[config.mk]
export PLATFORM = ihp-sg13g2
export DESIGN_NAME = timer_apb_master
export DESIGN_NICKNAME = d
export VERILOG_FILES = /design/src/rtl/timer_apb_pkg.sv /design/src/rtl/timer_apb_mst_timeout.sv /design/src/rtl/timer_apb_master.sv
export SDC_FILE = /design/constraint.sdc
export NUM_CORES = 1
export LEC_CHECK = 0
export ABC_AREA = 1
export BUFFER_PORTS_ARGS = -buffer_cell sg13g2_buf_2
export CORE_MARGIN = 22
export CORE_UTILIZATION = 45
export DETAILED_ROUTE_END_ITERATION = 10
export GPL_TIMING_DRIVEN = 0
export HOLD_SLACK_MARGIN = 0.06
export PLACE_DENSITY = 0.76
export SETUP_SLACK_MARGIN = 0.15
export SYNTH_ARGS = -nofsm -noshare
export SYNTH_HDL_FRONTEND = slang
export SYNTH_SLANG_ARGS = --single-unit
[constraint.sdc]
create_clock -name clk -period 2.45 [get_ports clk]
set_input_delay 0.49 -clock clk [delete_from_list [all_inputs] [get_ports clk]]
set_output_delay 0.49 -clock clk [all_outputs]
set_load 0.005 [all_outputs]
[src/rtl/timer_apb_pkg.sv]
// rtl/timer_apb_pkg.sv - shared types and constants for the timer APB requester
//
// Purpose : FSM state encoding, default bus widths and the word-alignment
//           mask used by timer_apb_master and its helpers.
// Ports   : none (package).
package timer_apb_pkg;

  localparam int unsigned APB_ADDR_W_DEF = 13;
  localparam int unsigned APB_DATA_W_DEF = 32;

  // Low address bits that must be zero for a 32-bit word access.
  localparam logic [1:0] APB_ALIGN_MASK = 2'b11;

  typedef enum logic [1:0] {
    ST_IDLE   = 2'd0,
    ST_SETUP  = 2'd1,
    ST_ACCESS = 2'd2,
    ST_RESP   = 2'd3
  } apb_state_e;

  function automatic logic addr_aligned(input logic [1:0] addr_lsb);
    return (addr_lsb & APB_ALIGN_MASK) == 2'b00;
  endfunction

endpackage

[src/rtl/timer_apb_mst_timeout.sv]
// rtl/timer_apb_mst_timeout.sv - saturating wait-state counter with expiry flag
//
// Purpose : counts ACCESS cycles spent waiting for PREADY and flags the cycle
//           in which the LIMIT-th consecutive wait cycle is reached.
// Ports   : clk      - clock
//           rst      - asynchronous active-high reset
//           clear    - restart the count (asserted the cycle before ACCESS)
//           count_en - this cycle is an ACCESS cycle with pready low
//           expired  - current wait cycle is the LIMIT-th one
module timer_apb_mst_timeout #(
  parameter int unsigned LIMIT = 256
) (
  input  logic clk,
  input  logic rst,
  input  logic clear,
  input  logic count_en,
  output logic expired
);

  localparam int unsigned CNT_W = $clog2(LIMIT + 1);
  localparam logic [CNT_W-1:0] LAST = CNT_W'(LIMIT - 1);

  logic [CNT_W-1:0] cnt;

  // Holds at LAST so a stalled ACCESS cannot wrap and miss the expiry.
  always_ff @(posedge clk or posedge rst) begin
    if (rst) begin
      cnt <= '0;
    end else if (clear) begin
      cnt <= '0;
    end else if (count_en && (cnt != LAST)) begin
      cnt <= cnt + 1'b1;
    end
  end

  // Gated by count_en so a pready in the final cycle takes precedence.
  assign expired = count_en && (cnt == LAST);

endmodule

[src/rtl/timer_apb_master.sv]
// rtl/timer_apb_master.sv - APB4 requester driving the timer slave port from a cmd/rsp stream
//
// Purpose : accepts one register access at a time on the cmd_* stream, runs
//           the APB SETUP/ACCESS sequence with wait states and returns the
//           result on the rsp_* stream. Misaligned addresses are rejected
//           without a bus cycle.
// Config  : APB_MST_TIMEOUT_EN - when defined, an ACCESS phase that sees
//           TIMEOUT_CYCLES cycles without pready is aborted with
//           rsp_err=1 and rsp_timeout=1. Undefined: ACCESS waits forever.
// Ports   : clk, rst                      clock, async active-high reset
//           cmd_valid/cmd_ready           command handshake (ready only in IDLE)
//           cmd_write/addr/wdata/strb     command payload
//           rsp_valid/rsp_ready           response handshake
//           rsp_rdata/rsp_err/rsp_timeout response payload
//           psel/penable/pwrite/paddr/pwdata/pstrb   APB requester outputs
//           prdata/pready/pslverr         APB completer inputs
module timer_apb_master
  import timer_apb_pkg::*;
#(
  parameter int unsigned ADDR_W         = APB_ADDR_W_DEF,
  parameter int unsigned DATA_W         = APB_DATA_W_DEF,
  parameter int unsigned TIMEOUT_CYCLES = 256
) (
  input  logic                clk,
  input  logic                rst,
  input  logic                cmd_valid,
  output logic                cmd_ready,
  input  logic                cmd_write,
  input  logic [ADDR_W-1:0]   cmd_addr,
  input  logic [DATA_W-1:0]   cmd_wdata,
  input  logic [DATA_W/8-1:0] cmd_strb,
  output logic                rsp_valid,
  input  logic                rsp_ready,
  output logic [DATA_W-1:0]   rsp_rdata,
  output logic                rsp_err,
  output logic                rsp_timeout,
  output logic                psel,
  output logic                penable,
  output logic                pwrite,
  output logic [ADDR_W-1:0]   paddr,
  output logic [DATA_W-1:0]   pwdata,
  output logic [DATA_W/8-1:0] pstrb,
  input  logic [DATA_W-1:0]   prdata,
  input  logic                pready,
  input  logic                pslverr
);

  localparam int unsigned STRB_W = DATA_W / 8;

  apb_state_e state, state_nxt;

  logic              cmd_aligned;
  logic              timeout_hit;

  logic [ADDR_W-1:0] paddr_q;
  logic              pwrite_q;
  logic [DATA_W-1:0] pwdata_q;
  logic [STRB_W-1:0] pstrb_q;
  logic [DATA_W-1:0] rsp_rdata_q;
  logic              rsp_err_q;
  logic              rsp_to_q;

  assign cmd_aligned = addr_aligned(cmd_addr[1:0]);

`ifdef APB_MST_TIMEOUT_EN
  timer_apb_mst_timeout #(
    .LIMIT (TIMEOUT_CYCLES)
  ) u_timeout (
    .clk      (clk),
    .rst      (rst),
    .clear    (state == ST_SETUP),
    .count_en ((state == ST_ACCESS) && !pready),
    .expired  (timeout_hit)
  );
`else
  logic unused_timeout_cfg;
  assign unused_timeout_cfg = (TIMEOUT_CYCLES == 0);
  assign timeout_hit        = 1'b0;
`endif

  always_ff @(posedge clk or posedge rst) begin
    if (rst) begin
      state <= ST_IDLE;
    end else begin
      state <= state_nxt;
    end
  end

  always_comb begin
    state_nxt = state;
    unique case (state)
      ST_IDLE: begin
        if (cmd_valid) begin
          state_nxt = cmd_aligned ? ST_SETUP : ST_RESP;
        end
      end
      ST_SETUP: begin
        state_nxt = ST_ACCESS;
      end
      ST_ACCESS: begin
        if (pready || timeout_hit) begin
          state_nxt = ST_RESP;
        end
      end
      ST_RESP: begin
        if (rsp_ready) begin
          state_nxt = ST_IDLE;
        end
      end
      default: state_nxt = ST_IDLE;
    endcase
  end

  // Bus payload is captured only on an aligned accept and then left alone,
  // so it stays stable through SETUP/ACCESS and is retained afterwards.
  always_ff @(posedge clk or posedge rst) begin
    if (rst) begin
      paddr_q     <= '0;
      pwrite_q    <= 1'b0;
      pwdata_q    <= '0;
      pstrb_q     <= '0;
      rsp_rdata_q <= '0;
      rsp_err_q   <= 1'b0;
      rsp_to_q    <= 1'b0;
    end else begin
      unique case (state)
        ST_IDLE: begin
          if (cmd_valid) begin
            rsp_rdata_q <= '0;
            rsp_to_q    <= 1'b0;
            if (cmd_aligned) begin
              paddr_q   <= cmd_addr;
              pwrite_q  <= cmd_write;
              pstrb_q   <= cmd_write ? cmd_strb : '0;
              rsp_err_q <= 1'b0;
              // Reads leave the previous write data on pwdata.
              if (cmd_write) begin
                pwdata_q <= cmd_wdata;
              end
            end else begin
              rsp_err_q <= 1'b1;
            end
          end
        end
        ST_ACCESS: begin
          if (pready) begin
            rsp_rdata_q <= (!pwrite_q && !pslverr) ? prdata : '0;
            rsp_err_q   <= pslverr;
            rsp_to_q    <= 1'b0;
          end else if (timeout_hit) begin
            rsp_rdata_q <= '0;
            rsp_err_q   <= 1'b1;
            rsp_to_q    <= 1'b1;
          end
        end
        default: ;
      endcase
    end
  end

  // Bus control decodes straight from the state register so an async reset
  // drops psel/penable without waiting for a clock edge.
  assign psel      = (state == ST_SETUP) || (state == ST_ACCESS);
  assign penable   = (state == ST_ACCESS);
  assign cmd_ready = (state == ST_IDLE);
  assign rsp_valid = (state == ST_RESP);

  assign pwrite    = pwrite_q;
  assign paddr     = paddr_q;
  assign pwdata    = pwdata_q;
  assign pstrb     = pstrb_q;
  assign rsp_rdata = rsp_rdata_q;
  assign rsp_err   = rsp_err_q;

`ifdef APB_MST_TIMEOUT_EN
  assign rsp_timeout = rsp_to_q;
`else
  logic unused_rsp_to;
  assign unused_rsp_to = rsp_to_q;
  assign rsp_timeout   = 1'b0;
`endif

endmodule

; ---- Word level (Yosys, flattened, before mapping)
; Index checks and enable logic that the tools add are counted.
; Widths: inputs -> output; s select.
[op_classes]
eq_ne = 6
mux = 14
reduce_logical = 11
[ops]
columns = cell, n
row1 = $mux 32, 3
row2 = $pmux 32 s2, 1
row3 = $reduce_and 3->1, 3
row4 = $mux 2, 4
row5 = $pmux 2 s4, 1
row6 = $eq 2x2->1 const B, 2
row7 = $logic_not 2->1, 2
row8 = $mux 4, 1
row9 = $ne 2x1->1 const B, 2
row10 = $reduce_and 4->1, 1
row11 = $mux 1, 3
row12 = $eq 2x1->1 const B, 1
row13 = $logic_not 1->1, 2
row14 = $ne 2x2->1 const B, 1
row15 = $pmux 1 s2, 1
row16 = $reduce_bool 2->1, 1
row17 = $logic_and 1x1->1, 1
row18 = $logic_or 1x1->1, 1
[word_totals]
ff_bits = 85
input_bits = 88
output_inout_bits = 88

; ---- Logic depth before layout (Yosys ltp)
; Gate-level depths: netlist of the first run.
[logic_depth]
word_depth = 5
mapped_depth = 8
mapped_depth_nobuf = 6

; ---- Least setup slack after synthesis of the first run
; No wires, ideal clock.
[synth_timing]
path_kind = input port to flip-flop
startpoint = input port pready
endpoint = register rsp_rdata_q[0], in the netlist rsp_rdata[0]
setup_time_ns = 0.119
arrival_ns = 1.065
required_time_ns = 2.331
setup_slack_ns = 1.266
stages = 8
n_path_buf = 3
path_cell_list = buf_1 -> inv_1 -> nand3_1 -> nand3_1 -> buf_2 -> buf_2 -> nand2_1 -> nand2_1
[synth_between]
elab_chain_len = 2
[synth_rtl]
columns = element, line_no
row1 = "start, declared", timer_apb_master.sv:44  ; input logic pready,
row2 = $ne 2x1->1 (no source line), n/a
row3 = $reduce_and 3->1 (no source line), n/a
row4 = "end signal, assigned", timer_apb_master.sv:147  ; rsp_rdata_q <= (!pwrite_q && !pslverr) ? prdata : '0;
row5 = "end, declared", timer_apb_master.sv:59  ; logic [DATA_W-1:0] rsp_rdata_q;
; Every way passes these cells.
; A chain may end at the register's enable or synchronous reset.

; ---- Worst setup path after layout of the first run
[layout_timing]
startpoint = register state[1]
endpoint = output port penable
[layout_between]
elab_chain_len = 1
[layout_rtl]
columns = element, line_no
row1 = "start, declared", timer_apb_master.sv:50  ; apb_state_e state, state_nxt;
row2 = "start signal, assigned", timer_apb_master.sv:85  ; state <= state_nxt;
row3 = $eq 2x2->1, timer_apb_master.sv:164  ; assign penable = (state == ST_ACCESS);
row4 = "end, declared", timer_apb_master.sv:38  ; output logic penable,
; Every way passes these cells.

==> results.yml, run 1 <==
run_status:
  run_status: "finished with violations"
  failed_checks: "fanout limit"
finish:
  antenna_cells: 0
  final_cell_count_no_fill: 679
  nets: 758
  area_growth_pct: 33.5
  drive_above_1_share: 0.300
  fin_area_sq_um: 9390
grt:
  grt_max_degree: 17
  grt_usage: 0.0884
  grt_pass1_wl_um: 28400
  antenna_found_initial: 0
  gr-usage-metal4: 0
  grt_pass1_vias: 4074
  grt.overflow.total: 0
  grt_most_used_layer: "Metal2"
  gr-usage-metal2: 0.232
  grtUsagemetal3: 0.133
synthesis:
  ys_warn_count: 1
  synth_seq_cells: 85
  avgSynthCellArea_sq_um: 16.3
  synth_cell_types: 18
  syn_area_sq_um: 7030
  muxShareOfSynthArea: 0
  syn-instance-count: 432
  ys_seq_area_frac: 0.592
  synth_flop_cell: "dfrbpq_1"
  yosys.area_share.xor_xnor: 0.00206
  synthTopCellsByArea: "dfrbpq_1, nand2_1, nand4_1"
  yosysMostFrequentCell: "nand2_1"
  synthSimpleGateAreaFrac: 0.326
  synth_fp_nets: 520
  synth_top_cells_by_count: "nand2_1, dfrbpq_1, nand4_1"
  synth_compound_area_frac: 0.0219
  synth_area_leader_cell: "dfrbpq_1"
  synth_top_area_frac: 0.592
  synth_comb_area_leader: "simple AND/OR/NAND/NOR gates"
power:
  p_total_mw: 4.86
  p_per_area_nw_per_um2: 518
  power_leakage_nw: 407
  vdd_ir_drop_max_v: 0.00940
setup_path:
  r2r_start: "state[0]$_DFFE_PP0P_"
  r2r_slack_ns: 1.14
  worstPathRequired_ns: 1.96
  r2r_end: "pwdata[13]$_DFFE_PP0P_"
  ff2ff_path_depth: 8
  cp.arrival_ns: 1.06
  start_kind: "register"
  path_class: "reg2out"
  endpoint_kind: "output pin"
  critical_path.max_fanout: 8
routing:
  drtIter0Drc: 141
  wl_per_cell_um: 27.5
  first_pass_iters: 4
  num_vias: 3782
  final_antenna_net_count: 0
  remaining_drc_errors: 0
  wl_um: 18700
  drt-vias-per-instance: 5.57
floorplanning:
  initial_utilization: 0.466
  rows: 32
  tapCellCount: 0
  die_h_um: 169
  core-area_sq_um: 15100
  pin_count: 176
  dieArea_sq_um: 28600
  fp.dieW_um: 169
clock_tree:
  cts_hold_buf: 0
  ctsHtreeMaxLevel: 4
  cts_made_buffers: 17
  path_clk_slew_ns: 0.04
  root_buffer: "buf_4"
  clock_sinks: 85
  insertion_delay_ns: 0.33
  cts_resized: 0
  cts_tree: "done"
  cts_setup_buffers: 0
  ctsLongestPathBuffers: 2
sta:
  relSlewSlack: 0.875
  rsz0062_at_grt: "no"
  worstMarginPinSlew_ns: 0.314
  finalCriticalPeriod_ns: 1.55
  clock_skew_ns: 0.00333
  fin_crit_sh: 0.633
  slew_viol_final: 0
  drv_fanout: 1
  fin_tns_setup_ns: 0
  setup_viol: 0
  hold_viol: 0
  fmax_mhz: 645
hold_path:
  worstHoldStart: "paddr[1]$_DFFE_PP0P_"
  whs_endpoint: "paddr[1]$_DFFE_PP0P_"
  hp-class: "reg2reg"
  min_path_cells: 1
placed_design:
  portBuffers: 172
  routabilityCongestion: 0.566
  placed_area_sq_um: 8930
  dp_cells: 651
  place_hpwl_um: 15300
job:
  drv_cap: 0
==> through the flow <==
stage | setup WS, ns | util | hold WS [ns]
final | 0.899 | 0.622 | 0.285
after global routing | 0.785 | 0.622 | 0.299
after detailed placement | 0.743 | 0.592 | 0.277
after global placement | -0.323 | 0.569 | 0.270
after CTS | 0.853 | 0.622 | 0.288
after floorplan | 0.281 | - | 0.268
==> worst max-delay path, cell delays in order, from the launching register on <==
cell and delay [ns]:
dfrbpq_1 0.17, buf_2 0.12, inv_1 0.06, nor2_2 0.15, buf_1 0.14, buf_2 0.09
==> layout by cell type (no fill, tap or decap) <==
cell type,instances
nand3_1,5
nand2b_1,1
xor2_1,1
inv_1,31
nor3_2,1
dfrbpq_1,85
nor2_1,1
nand2_1,159
nand2_2,2
buf_4,1
and2_1,2
nor2b_1,33
a21oi_1,1
tielo,1
o21ai_1,16
buf_1,75
buf_2,182
nand4_1,64
buf_8,16
nor2_2,2
==> where the power goes <==
part / internal [mW] / switching (mW)
sequential: 2.59 / 0.158
clock: 0.505 / 0.368
combinational: 0.563 / 0.668
==> area by class of cell <==
class                           instances  area, sq um
Fill cell                             824         5710
Inverter                               20          109
Clock inverter                         11         59.9
Multi-Input combinational cell        288         2460
Timing Repair Buffer                  219         1900
Clock buffer                           17          392
Sequential cell                        85         4160
Tie cell                                1         7.26
Buffer                                 38          294
==> per-layer routing <==
metal / wire length [um] / share of wire / up-vias
Metal1: - / - / 1971
Metal2: 10400 / 0.56 / 1740
Metal3: 7840 / 0.42 / 71
Metal4: 362 / 0.019 / 0
Metal5: 0 / 0 / -
==> state kept, by name, indices dropped and copies added (netlist names) <==
signal and count:
paddr 13, pstrb 4, pwdata 32, pwrite 1, rsp_err 1, rsp_rdata 32
state 2
==> worst max-delay path by stage <==
stage                              start                      to  slack [ns]  cells after the start
floorplan                            rst    paddr[0]$_DFFE_PP0P_        0.28                      1
global placement                     rst  pwdata[23]$_DFFE_PP0P_       -0.32                      2
detailed placement           cmd_addr[0]  pwdata[13]$_DFFE_PP0P_        0.74                     10
CTS                 state[1]$_DFFE_PP0P_                 penable        0.85                      5
global route        state[1]$_DFFE_PP0P_                 penable        0.78                      5
finish              state[1]$_DFFE_PP0P_                 penable        0.90                      5
==> cells by family after synthesis <==
group	Yosys count
xor+xnor	1
other cells	1
flops	85
compound gates	17
simple gates	270
buf+inv	58
Note: power is estimated with default switching activity, not from simulation.
==> run 2, diff against run 1 <==
- clock period: 2.45 -> 1.5 ns (I/O delays scaled with it)
==> results.yml, run 2 (same netlist as run 1, synthesis figures left out) <==
run_status:
  run_status: "finished with violations"
  failed_checks: "fanout limit"
floorplanning:
  pin_count: 176
  rows: 32
  dieArea_sq_um: 28600
  core-area_sq_um: 15100
  initial_utilization: 0.466
  tapCellCount: 0
  fp.dieW_um: 169
  die_h_um: 169
sta:
  fmax_mhz: 807
  fin_tns_setup_ns: 0
  slew_viol_final: 0
  worstMarginPinSlew_ns: 0.247
  fin_crit_sh: 0.826
  setup_viol: 0
  finalCriticalPeriod_ns: 1.24
  hold_viol: 0
  drv_fanout: 1
  holdWs_ns: 0.136
  relSlewSlack: 0.901
  clock_skew_ns: 0.00443
  rsz0062_at_grt: "no"
routing:
  final_antenna_net_count: 0
  drtIter0Drc: 154
  wl_per_cell_um: 27.5
  drt-vias-per-instance: 5.54
  top_layer_used: "Metal4"
  metal3_length_um: 8250
  wl_um: 18800
  first_pass_iters: 4
  metal2_length_um: 10200
  num_vias: 3787
  dr_wl_metal4_um: 326
  remaining_drc_errors: 0
setup_path:
  path_class: "reg2out"
  r2r_start: "state[0]$_DFFE_PP0P_"
  worstPathRequired_ns: 1.20
  ff2ff_path_depth: 9
  critical_path.max_fanout: 8
  cp.arrival_ns: 0.94
  endpoint_kind: "output pin"
  r2r_slack_ns: 0.26
  r2r_end: "rsp_rdata[24]$_DFFE_PP0P_"
  start_kind: "register"
finish:
  final_common_cell: "buf_2"
  antenna_cells: 0
  drive_above_1_share: 0.305
  nets: 762
  regArea_sq_um: 4160
  area_growth_pct: 34.2
  fillers: 839
  final_cell_mix: "buf_2, nand2_1, dfrbpq_1"
  multi_input_area_sq_um: 2460
  fin_area_sq_um: 9440
power:
  power_leakage_nw: 402
  p_per_area_nw_per_um2: 847
  vdd_ir_drop_max_v: 0.0167
  p_total_mw: 8.00
grt:
  antenna_found_initial: 0
  grt.overflow.total: 0
  grt_usage: 0.0888
  grt_max_degree: 17
  grt_pass1_vias: 3997
  grt_pass1_wl_um: 28300
clock_tree:
  clock_sinks: 85
  ctsHtreeMaxLevel: 4
  root_buffer: "buf_4"
  cts_hold_buf: 0
  path_clk_slew_ns: 0.04
  cts_tree: "done"
  insertion_delay_ns: 0.33
  cts_made_buffers: 17
  ctsLongestPathBuffers: 2
placed_design:
  placed_area_sq_um: 8930
  place_hpwl_um: 15300
  portBuffers: 172
  routabilityCongestion: 0.561
hold_path:
  hp-class: "in2reg"
  min_path_cells: 3
  whs_endpoint: "paddr[11]$_DFFE_PP0P_"
  worstHoldStart: "cmd_addr[11]"
job:
  drv_cap: 0
==> run 2: cell types whose count changed in the layout (fill, tap and decap cells not counted) <==
cell	delta
buf_8	+1
buf_2	+2
inv_2	+1
inv_1	-1
buf_1	+1
==> run 2: worst max-delay path by stage <==
stage	start	endpoint	slack, ns	cells past startpoint
2_1_floorplan	rst	paddr[0]$_DFFE_PP0P_	0.25	1
3_3_place_gp	rst	pwdata[22]$_DFFE_PP0P_	-0.11	2
3_5_place_dp	cmd_addr[0]	pwdata[2]$_DFFE_PP0P_	0.03	10
4_1_cts	state[0]$_DFFE_PP0P_	pwdata[2]$_DFFE_PP0P_	0.17	8
5_1_grt	state[0]$_DFFE_PP0P_	rsp_rdata[20]$_DFFE_PP0P_	0.15	9
6_report	state[1]$_DFFE_PP0P_	penable	0.26	5
==> run 2: layer usage <==
layer   vias to the layer above  GRT usage
Metal1                     1975          -
Metal2                     1756      0.227
Metal3                       56      0.137
Metal4                        0    0.00111
Metal5                        -          0
==> run 2: final cells by class <==
| cell class | instances | area share |
|---|---|---|
| plain buffers | 38 | 0.0311 |
| clock buffers | 17 | 0.0415 |
| clock inverters | 11 | 0.00634 |
| inverters | 20 | 0.0117 |
| multi-input cells | 288 | 0.261 |
| flip-flops and latches | 85 | 0.441 |
| tie cells | 1 | 0.000769 |
| repair buffers | 223 | 0.207 |
==> run 2: worst max-delay path, cell delays in order, from the launching register on <==
cell      delay (ns)
dfrbpq_1        0.17
buf_2           0.12
inv_1           0.06
nor2_2          0.06
buf_1           0.10
buf_2           0.09
==> run 2: power by group <==
group,internal (mW),switching [mW]
clock,0.826,0.626
combinational,0.949,1.10
sequential,4.24,0.261
==> run 2: through the flow <==
stage	utilization	instances	setup slack (ns)
4_1_cts	0.622	680	0.169
5_1_grt	0.625	683	0.152
6_report	0.625	683	0.261
3_3_place_gp	0.569	604	-0.115
3_5_place_dp	0.591	650	0.0263
2_1_floorplan	-	432	0.251
==> run 2: timing repair <==
action / CTS / global route
setup endpoints to repair: 1 / 43
setup buffers: 2 / 3
pin swaps: 1 / 1
resized for setup: 0 / 2
==> run 3, diff against run 2 <==
- clock period: 1.5 -> 1.2 ns (I/O delays scaled with it)
==> results.yml, run 3 (same netlist as run 1, synthesis figures left out) <==
placed_design:
  pre_cts_ws_ns: -0.261
  routabilityCongestion: 0.586
  portBuffers: 172
  placed_area_sq_um: 8930
  dp_cells: 650
  place_hpwl_um: 15500
sta:
  worst_slack_ns: 0.0316
  clock_skew_ns: 0.00338
  rsz0062_at_grt: "yes"
  setup_viol: 0
  drv_fanout: 1
  fin_tns_setup_ns: 0
  finalCriticalPeriod_ns: 1.17
  relSlewSlack: 0.897
  fin_crit_sh: 0.974
  worstMarginPinSlew_ns: 0.258
  hold_viol: 0
  fmax_mhz: 856
  slew_viol_final: 0
grt:
  grt_usage: 0.0909
  grt_pass1_vias: 4028
  grt_pass1_wl_um: 29000
  antenna_found_initial: 0
  grt_max_degree: 17
  grt.overflow.total: 0
power:
  pwr-share-comb: 0.334
  switching_share: 0.255
  vdd_ir_drop_max_v: 0.0191
  power_leakage_nw: 365
  p_int_mw: 8.40
  p_per_area_nw_per_um2: 1040
  clkPwrFrac: 0.160
  p_switching_mw: 2.88
  pwr-share-seq: 0.506
floorplanning:
  dieArea_sq_um: 28600
  core-area_sq_um: 15100
  die_h_um: 169
  fp.dieW_um: 169
  initial_utilization: 0.466
  tapCellCount: 0
  pin_count: 176
  rows: 32
finish:
  final_common_cell: "buf_2"
  final_cell_mix: "buf_2, dfrbpq_1, nand2_2"
  fillers: 678
  final_cell_count_no_fill: 711
  area_growth_pct: 54.5
  antenna_cells: 0
  nets: 790
  fin_area_sq_um: 10900
  drive_above_1_share: 0.467
  fin_util: 0.720
routing:
  wl_um: 20600
  metal2_length_um: 11500
  remaining_drc_errors: 0
  drtIter0Drc: 227
  wl_per_cell_um: 29.0
  dr_wl_metal4_um: 679
  num_vias: 4062
  final_antenna_net_count: 0
  metal3_length_um: 8460
  drt-vias-per-instance: 5.71
  first_pass_iters: 4
clock_tree:
  cts_made_buffers: 17
  clock_sinks: 85
  ctsLongestPathBuffers: 2
  insertion_delay_ns: 0.34
  root_buffer: "buf_4"
  cts_tree: "done"
  ctsHtreeMaxLevel: 4
  path_clk_slew_ns: 0.04
setup_path:
  cp.arrival_ns: 1.39
  critical_path.max_fanout: 6
  worstPathRequired_ns: 1.42
  start_kind: "register"
  path_class: "reg2reg"
  endpoint_kind: "register"
job:
  drv_cap: 0
hold_path:
  hp-class: "in2reg"
run_status:
  run_status: "finished with violations"
  failed_checks: "fanout limit"
## run 3: cell types whose count changed in the layout (fill, tap and decap cells not counted), moves of 7 or more
| cell | delta |
|---|---|
| nand2_2 | +80 |
| nand2_1 | -80 |
| dlygate4sd3_1 | +7 |
| buf_16 | +12 |
| buf_8 | +23 |
| buf_1 | -21 |
## run 3: layout make-up
type	instances	area, sq um	share of cell area
sequential	85	4160	0.383
clock inverter	11	59.9	0.00551
buffer	38	593	0.0546
clock buffer	17	392	0.0361
inverter	20	118	0.0109
multi-input combinational	288	2750	0.253
timing repair buffer	251	2780	0.256
tie	1	7.26	0.000668
## run 3: through the flow
stage / total power [mW] / hold WS [ns]
2_1_floorplan: 6.72 / 0.268
3_3_place_gp: 8.00 / 0.270
3_5_place_dp: 8.23 / 0.271
4_1_cts: 10.3 / 0.0665
5_1_grt: 11.8 / 0.0592
6_report: 11.3 / 0.0796
## run 3: repair_timing
action | in CTS | in global routing
pin swaps | 7 | 18
setup buffers | 13 | 13
resized for setup | 45 | 145
endpoints found under the hold margin | 0 | 7
setup endpoints to repair | 78 | 80
hold buffers | 0 | 7
## run 3: worst paths after layout
check / from / to / slack [ns] / depth (start not counted)
max: state[1]$_DFFE_PP0P_ / pwdata[18]$_DFFE_PP0P_ / 0.03 / 10
min: cmd_addr[11] / paddr[11]$_DFFE_PP0P_ / 0.08 / 3
max reg2reg: state[1]$_DFFE_PP0P_ / pwdata[18]$_DFFE_PP0P_ / 0.03 / 10
min reg2reg: paddr[1]$_DFFE_PP0P_ / paddr[1]$_DFFE_PP0P_ / 0.28 / 1
max in group asynchronous: rst / rsp_rdata[19]$_DFFE_PP0P_ / 0.35 / 5
min in group asynchronous: rst / pwdata[9]$_DFFE_PP0P_ / 0.44 / 4
## run 3: power groups by stage
stage | sequential [mW] | clock, mW | combinational, mW
2_1_floorplan | 5.64 | 0 | 1.08
3_3_place_gp | 5.63 | 0 | 2.37
3_5_place_dp | 5.66 | 0 | 2.57
4_1_cts | 5.64 | 1.81 | 2.88
5_1_grt | 5.79 | 1.93 | 4.05
6_report | 5.71 | 1.80 | 3.76
## run 3: metal layers
layer | part of all wire | vias up | global-route usage
Metal2 | 0.56 | 1910 | 0.236
Metal5 | 0.000097 | - | 0
Metal1 | - | 2036 | -
Metal3 | 0.41 | 114 | 0.136
Metal4 | 0.033 | 2 | 0.00333
## run 3: critical path, stage by stage (launching register included)
cell and delay [ns]:
dfrbpq_1 0.18, buf_8 0.08, buf_8 0.07, nor3_2 0.11
buf_8 0.11, nand3_1 0.11, buf_8 0.13, buf_16 0.08
buf_2 0.07, nand2_1 0.04, nand2_1 0.06
